--- config.mk ---
export PLATFORM = ihp-sg13g2
export DESIGN_NAME = systolic_edge_feeder
export DESIGN_NICKNAME = d
export VERILOG_FILES = /design/src/rtl/systolic_edge_feeder.sv
export SDC_FILE = /design/constraint.sdc
export NUM_CORES = 1
export LEC_CHECK = 0
export BUFFER_PORTS_ARGS = -buffer_cell sg13g2_buf_2
export CAP_MARGIN = 20
export CORE_ASPECT_RATIO = 1.2
export CORE_MARGIN = 25
export CORE_UTILIZATION = 50
export CTS_CLUSTER_SIZE = 7
export DETAILED_ROUTE_END_ITERATION = 8
export HOLD_SLACK_MARGIN = 0.1
export PLACE_DENSITY = 0.76
export SETUP_SLACK_MARGIN = 0.02
export SLEW_MARGIN = 20
export SYNTH_ARGS = -nofsm -noshare
export SYNTH_HDL_FRONTEND = slang
export SYNTH_SLANG_ARGS = --single-unit
--- constraint.sdc ---
create_clock -name clk -period 1.4 [get_ports clk]
set_input_delay 0.21 -clock clk [delete_from_list [all_inputs] [get_ports clk]]
set_output_delay 0.21 -clock clk [all_outputs]
set_load 0.005 [all_outputs]
--- src/rtl/systolic_edge_feeder.sv ---
// Edge feeder for the NxN systolic array: buffers one A and one B matrix and
// replays them with the per-lane diagonal skew, then flushes with zero lanes.
module systolic_edge_feeder #(
  parameter int N  = 4,
  parameter int DW = 8,
  localparam int RW = (N > 1) ? $clog2(N) : 1
) (
  input  logic            clk,
  input  logic            reset_n,
  input  logic            in_valid,
  output logic            in_ready,
  input  logic            in_sel,
  input  logic [RW-1:0]   in_row,
  input  logic [N*DW-1:0] in_data,
  input  logic            start,
  output logic            busy,
  output logic            done,
  output logic            feed_en,
  output logic [N*DW-1:0] a_feed,
  output logic [N*DW-1:0] b_feed
);

  localparam int TW = $clog2(3 * N - 1);
  localparam logic [TW-1:0] LAST_STEP = TW'(3 * N - 3);

  typedef enum logic [1:0] {
    S_IDLE,
    S_FEED,
    S_DONE
  } state_t;

  state_t            r_state;
  logic [TW-1:0]     r_t;
  logic [DW-1:0]     r_a [N][N];
  logic [DW-1:0]     r_b [N][N];
  logic              r_busy;
  logic              r_done;
  logic              r_feed_en;
  logic [N*DW-1:0]   r_a_feed;
  logic [N*DW-1:0]   r_b_feed;

  logic [TW-1:0]     w_step;
  logic [N*DW-1:0]   w_a_next;
  logic [N*DW-1:0]   w_b_next;
  logic              w_accept;

  assign in_ready = reset_n && (r_state == S_IDLE) && !start;
  assign w_accept = in_valid && in_ready;

  assign busy    = r_busy;
  assign done    = r_done;
  assign feed_en = r_feed_en;
  assign a_feed  = r_a_feed;
  assign b_feed  = r_b_feed;

  // Lanes for the step being registered this edge: step 0 on the start edge,
  // otherwise the successor of the step currently on the outputs.
  always_comb begin
    w_step   = (r_state == S_FEED) ? (r_t + TW'(1)) : '0;
    w_a_next = '0;
    w_b_next = '0;
    for (int i = 0; i < N; i++) begin
      for (int k = 0; k < N; k++) begin
        if (i + k == int'(w_step)) begin
          w_a_next[i*DW +: DW] = r_a[i][k];
          w_b_next[i*DW +: DW] = r_b[k][i];
        end
      end
    end
  end

  always_ff @(posedge clk or negedge reset_n) begin
    if (!reset_n) begin
      r_state   <= S_IDLE;
      r_t       <= '0;
      r_busy    <= 1'b0;
      r_done    <= 1'b0;
      r_feed_en <= 1'b0;
      r_a_feed  <= '0;
      r_b_feed  <= '0;
      for (int r = 0; r < N; r++) begin
        for (int c = 0; c < N; c++) begin
          r_a[r][c] <= '0;
          r_b[r][c] <= '0;
        end
      end
    end else begin
      case (r_state)
        S_IDLE: begin
          if (start) begin
            r_state   <= S_FEED;
            r_t       <= '0;
            r_busy    <= 1'b1;
            r_feed_en <= 1'b1;
            r_a_feed  <= w_a_next;
            r_b_feed  <= w_b_next;
          end else if (w_accept) begin
            // Rows beyond N-1 match no bank row and are silently dropped.
            for (int r = 0; r < N; r++) begin
              if (in_row == RW'(r)) begin
                for (int c = 0; c < N; c++) begin
                  if (in_sel) r_b[r][c] <= in_data[c*DW +: DW];
                  else        r_a[r][c] <= in_data[c*DW +: DW];
                end
              end
            end
          end
        end
        S_FEED: begin
          if (r_t == LAST_STEP) begin
            r_state   <= S_DONE;
            r_feed_en <= 1'b0;
            r_done    <= 1'b1;
            r_a_feed  <= '0;
            r_b_feed  <= '0;
          end else begin
            r_t      <= r_t + TW'(1);
            r_a_feed <= w_a_next;
            r_b_feed <= w_b_next;
          end
        end
        S_DONE: begin
          r_state <= S_IDLE;
          r_t     <= '0;
          r_done  <= 1'b0;
          r_busy  <= 1'b0;
        end
        default: begin
          r_state   <= S_IDLE;
          r_t       <= '0;
          r_busy    <= 1'b0;
          r_done    <= 1'b0;
          r_feed_en <= 1'b0;
          r_a_feed  <= '0;
          r_b_feed  <= '0;
        end
      endcase
    end
  end

endmodule
==> run summary, run 1 <==
CTS max path bufs: 3
Num tapcells: 0
Drt pass-1 iters: 5
Top_reg_cell synth: dfrbpq_1
Row Count: 65
Remaining Overflow, GRT: 0
Initial Util: 51.0%
Hold Violations, Final: 0
Vias in the first global route: 9769
# clock sinks: 329
CP endpoint: b_feed[18]
Area growth from synthesis to layout: 16.2%
Worst EP required: 1.59 ns
HPWL Detailed: 39300 um
Cts bufs inserted: 56
Least-Margin Pin Slew: 0.294 ns
R2r setup slk: 0.13 ns
Final setup vio count: 0
CP Capture Type: flop
Seq/Total Area, Yosys: 61.9%
Via total after detailed routing: 9232
Syn avg cell area: 25.1 um2
Final WL: 53400 um
Leakage: 1560 nW
Fin Hold WS: 0.170 ns
Worst-Skew Late Latency: 0.32 ns
First-pass GRT wire length: 78500 um
Status: finished, final reports clean
RSZ-0062 raised after global routing: no
Synthesized instance count: 1037
Netlist Area Pre-Place: 0.0261 mm2
Capture point of the worst reg-to-reg path: b_feed[18]
# diodes: 0
Arrival @ worst endpoint: 1.46 ns
IO buf count: 106
Initial antenna violation count: 0
Crit path max fanout: 7
# IOs: 107
DRT iter0 DRCs: 583
Hold buffer count at CTS: 0
Slew margin rel.: 88.3%
Yosys warning count: 1
Worst Clk Skew: 0.00981 ns
Root Driver: buf_8
Crit path launch: r_state[1]
Cell variety after synth: 29
Antenna-violating nets left: 0
Vias/cell: 7.22
Worst VDD drop: 14.4 mV
Vert. Die Dim: 300 um
Tmin final: 1.27 ns
CTS tree: done
Final nets: 1319
Design area: 0.0303 mm2
Max-slew violations: 0
Max-Cap Viols: 0
Core area: 0.0511 mm2
Pins over their fanout limit: 0
Placer Congestion: 0.484
Largest net degree at the start of global routing: 9
Crit Path Class: reg -> reg
Max Clock Freq: 788 MHz
R2r startpoint: r_state[1]
Hold path depth: 2
Detailed-route DRC error count: 0
H-tree levels: 3
Post-place instance area: 0.0279 mm2
FF+latch count, synth: 329
Final period utilization: 90.7%
Power per Cell Area: 974 mW/mm2
DP Worst Slack: -0.0566 ns
Fraction of layout cells with a size suffix above 1: 19.6%
Routed wire per std cell: 41.8 um
Syn nets: 1076
CTS clock-pin slew for the worst setup and hold paths: 0.03 ns
Final Util: 59.3%
Die W: 258 um
Die Area: 0.0775 mm2
Worst Setup Start Kind: flop
Hold Path Class: in -> reg
Setup WS post-layout: 0.131 ns
Gr usage total: 8.99%
R2R depth: 6
-- power breakdown --
part / switching, W / internal [W]
clock: 0.00274 / 0.00542
combinational: 0.00234 / 0.00268
sequential: 0.000755 / 0.0155
total: 0.00584 / 0.0236
-- synthesized netlist by cell type, types with 2 or more instances --
master	n	area [um2]
buf_1	66	479
or2_1	2	18.1
buf_4	6	87.1
nor3_2	3	49.0
dfrbpq_1	329	16100
nor2b_1	23	209
and4_1	3	43.5
nand2b_1	7	63.5
a21oi_1	23	209
buf_8	16	377
and2_1	3	27.2
o21ai_1	38	345
nor2_1	6	43.5
inv_1	22	120
nor3_1	2	18.1
nand3_1	36	327
buf_2	22	200
nand2_1	20	145
mux4_1	16	610
mux2_1	304	5520
nor4_2	3	65.3
a22oi_1	80	868
-- routing by layer --
layer | routed length (um) | global-route usage, %
Metal2 | 28200 | 22.4
Metal3 | 23800 | 14.3
Metal4 | 1410 | 0.0668
Metal5 | 0 | 0
-- per-stage QoR --
| stage | instances | TNS (ns) | total power (W) |
|---|---|---|---|
| after global routing | 1279 | 0 | 0.0303 |
| final | 1279 | 0 | 0.0295 |
| after global placement | 1220 | -1.91 | 0.0212 |
| after CTS | 1277 | 0 | 0.0295 |
| after detailed placement | 1220 | -3.54 | 0.0213 |
| after floorplan | 1037 | 0 | 0.0194 |
-- worst min-delay path by stage --
stage	end	start
2_1_floorplan	done	done
3_3_place_gp	done	done
3_5_place_dp	done	done
4_1_cts	r_a[87]	in_data[15]
5_1_grt	r_a[87]	in_data[15]
6_report	r_a[87]	in_data[15]
-- layout by cell type (no fill, tap or decap), drive strengths merged --
master / n
xor2: 1
mux4: 16
and4: 3
inv: 23
or4: 1
mux2: 304
a22oi: 80
nor3: 5
nor2: 6
nand2b: 7
or2: 2
nand2: 21
xnor2: 1
nand4: 1
dfrbpq: 329
nor4: 3
nor2b: 23
a21oi: 23
buf: 353
and2: 3
o21ai: 38
nand3: 36
-- timing repair --
action	CTS	global route
endpoints found under the setup margin	0	63
endpoints found under the hold margin	0	0
setup buffers	0	2
resized for setup	0	1
-- sequential cells by signal (all words and copies together) (netlist names) --
| name | flops |
|---|---|
| r_t | 4 |
| b_feed | 32 |
| done | 1 |
| feed_en | 1 |
| r_b | 128 |
| r_a | 128 |
| r_state | 2 |
| busy | 1 |
| a_feed | 32 |
-- cells by family after synthesis --
group	after synthesis	share of synthesized area, %
and+or+nand+nor	111	4.01
DFF	329	61.9
xor gates and xnor gates	2	0.111
buffers and inverters	134	5.05
muxes	320	23.5
AOI/OAI and AO/OA	141	5.46
-- final cells by class --
| class | instances | area, um2 |
|---|---|---|
| Inverter | 23 | 127 |
| Clock buffer | 57 | 2390 |
| Timing Repair Buffer | 296 | 3020 |
| Multi-Input combinational cell | 574 | 8620 |
| Fill cell | 2375 | 20800 |
| Sequential cell | 329 | 16100 |
-- critical path, cell delays in order, from the launching register on --
cell and delay (ns):
dfrbpq_1 0.18, buf_1 0.16, nand2b_1 0.12, buf_2 0.13, or2_1 0.29, buf_4 0.20, o21ai_1 0.07
No activity file was read; power rests on OpenSTA's default activity.
==> run 2, diff against run 1 <==
BUFFER_PORTS_ARGS = unset   (was -buffer_cell sg13g2_buf_2)
DONT_BUFFER_PORTS = 1   (was unset)
PLACE_DENSITY = 0.73   (was 0.76)
clock period = 1.05 ns   (was 1.4 ns; I/O delays follow)
==> run summary, run 2 (synthesis gave the netlist of run 1 again) <==
Status: complete, but fails checks
Failing checks: setup timing
Stages on worst setup path: 8
R2r setup slk: -0.25 ns
Final period utilization: 124%
IO buf count: 0
Leakage: 1550 nW
R2R depth: 8
H-tree levels: 3
CP endpoint: r_b[63]
Crit path max fanout: 8
Worst-Skew Late Latency: 0.32 ns
Hold Violations, Final: 0
Hold Path Class: in -> async
Crit path buffers/inverters: 5
Core area: 0.0511 mm2
Comb power frac: 17.4%
# clock sinks: 329
Final Util: 61.5%
# diodes: 0
Fraction of layout cells with a size suffix above 1: 16.8%
Routed wire per std cell: 43.1 um
Worst EP required: 1.24 ns
Remaining Overflow, GRT: 0
Worst VDD drop: 13.0 mV
Max-Cap Viols: 0
Tmin final: 1.30 ns
Clk pwr share: 27.5%
Power per Cell Area: 1260 mW/mm2
RSZ-0062 raised after global routing: yes
Top delay family on crit path: buffers and inverters
CTS tree: done
Crit-path slowest cell: or4_1
Vert. Die Dim: 300 um
GRT Max-Usage Layer: Metal2
Drt pass-1 iters: 4
First-pass GRT wire length: 73700 um
R2r startpoint: r_state[1]
Pins over their fanout limit: 0
Capture point of the worst reg-to-reg path: r_b[63]
Worst Clk Skew: 0.00566 ns
Non-Filler Instances: 1179
Setup WS post-layout: -0.252 ns
Placer Congestion: 0.486
Reg area: 0.0161 mm2
HPWL Detailed: 35400 um
Initial Util: 51.0%
Arrival @ worst endpoint: 1.50 ns
Sequential power share: 55.0%
Commonest non-fill, non-tap cells in the layout: dfrbpq_1, mux2_1, buf_16
Sw Ratio: 19.1%
Final WL: 50800 um
Vias/cell: 7.21
Cts bufs inserted: 56
Max-slew violations: 0
CTS max path bufs: 3
Crit-path cells: or4_1, buf_1, buf_1, nor4_2, buf_4, buf_16, buf_16, mux2_1
Metal4 usage: 0.145%
Detailed-route DRC error count: 0
Crit path launch: r_state[1]
Least-Margin Pin Slew: 0.623 ns
Placed Instances: 1064
CTS clock-pin slew for the worst setup and hold paths: 0.03 ns
Metal2 Use GR: 20.6%
Worst Setup Start Kind: flop
Vias in the first global route: 9069
Largest registers: r_a: 128 flops, r_b: 128 flops
Multi-input gate area: 0.00864 mm2
Sw Pwr: 0.00756 W
Root Driver: buf_8
Max Clock Freq: 768 MHz
Crit Path Class: reg -> reg
Slew margin rel.: 75.1%
Via total after detailed routing: 8496
Num tapcells: 0
Gr usage total: 8.49%
Die Area: 0.0775 mm2
CP max stage delay: 0.25 ns
Area growth from synthesis to layout: 20.6%
Final setup vio count: 316
Largest net degree at the start of global routing: 331
Die W: 258 um
Initial antenna violation count: 1
# IOs: 107
Row Count: 65
Fill count: 2208
DRT iter0 DRCs: 497
Antenna-violating nets left: 0
Int Pwr: 0.0321 W
DP Worst Slack: -0.645 ns
CP Capture Type: flop
Most common cell after layout, fill and taps aside: dfrbpq_1
Final nets: 1214
Routing usage on Metal3: 13.9%
-- run 2: cell types whose count changed in the layout (fill, tap and decap cells not counted), moves of 8 or more --
cell,before,now
buf_8,35,66
buf_16,49,83
buf_2,137,20
buf_1,110,37
buf_4,22,14
dlygate4sd3_1,0,33
-- run 2: metrics by stage --
step | setup TNS [ns] | total power [W] | hold WS, ns | instance area (um2)
floorplan | -35.67 | 0.0259 | 0.255 | 26300
global placement | -144.42 | 0.0281 | 0.295 | 27100
detailed placement | -149.40 | 0.0283 | 0.296 | 27100
CTS | -48.16 | 0.0397 | -0.0403 | 31100
global route | -142.20 | 0.0409 | 0.179 | 31400
finish | -45.06 | 0.0397 | 0.00510 | 31400
-- run 2: layout make-up --
| cell class | count | share of cell area, % |
|---|---|---|
| Sequential cell | 329 | 51.3 |
| Multi-Input combinational cell | 574 | 27.5 |
| Timing Repair Buffer | 191 | 13.0 |
| Clock buffer | 62 | 7.72 |
| Inverter | 23 | 0.445 |
-- run 2: how the worst min path moves through the flow --
stage           startpoint         to
6_report           reset_n    r_b[61]
3_3_place_gp    in_data[6]    r_b[62]
5_1_grt          in_row[1]     r_a[4]
3_5_place_dp    in_data[5]    r_b[93]
4_1_cts        in_data[25]    r_b[65]
2_1_floorplan      reset_n  a_feed[0]
-- run 2: routing by layer --
layer / part of all wire, % / wire length [um] / vias to the layer above
Metal1: - / - / 4295
Metal2: 53 / 26700 / 4073
Metal3: 46 / 23100 / 128
Metal4: 1.9 / 952 / 0
Metal5: 0 / 0 / -
-- run 2: repair_timing --
item                                    in CTS  in global routing
pin swaps                                    5                  3
endpoints found under the setup margin     323                324
cloned                                       0                  0
setup buffers                               13                  8
hold buffers                                32                  1
hold endpoints to repair                   263                  8
resized for setup                           77                 17
-- run 2: worst register-to-register path, delay by kind of cell (launching register included) --
kind	cells	stage delay (ns)
AND/OR/NAND/NOR	2	0.35
flip-flops	1	0.19
buffers and inverters	5	0.48
multiplexers	1	0.16
-- run 2: power by group through the flow --
| stage | Sequential, W | Clock, W | Combinational [W] |
|---|---|---|---|
| after CTS | 0.0219 | 0.0110 | 0.00683 |
| after floorplan | 0.0215 | 0 | 0.00445 |
| after global placement | 0.0220 | 0 | 0.00619 |
| after detailed placement | 0.0220 | 0 | 0.00631 |
| after global routing | 0.0221 | 0.0114 | 0.00739 |
| final | 0.0218 | 0.0109 | 0.00691 |
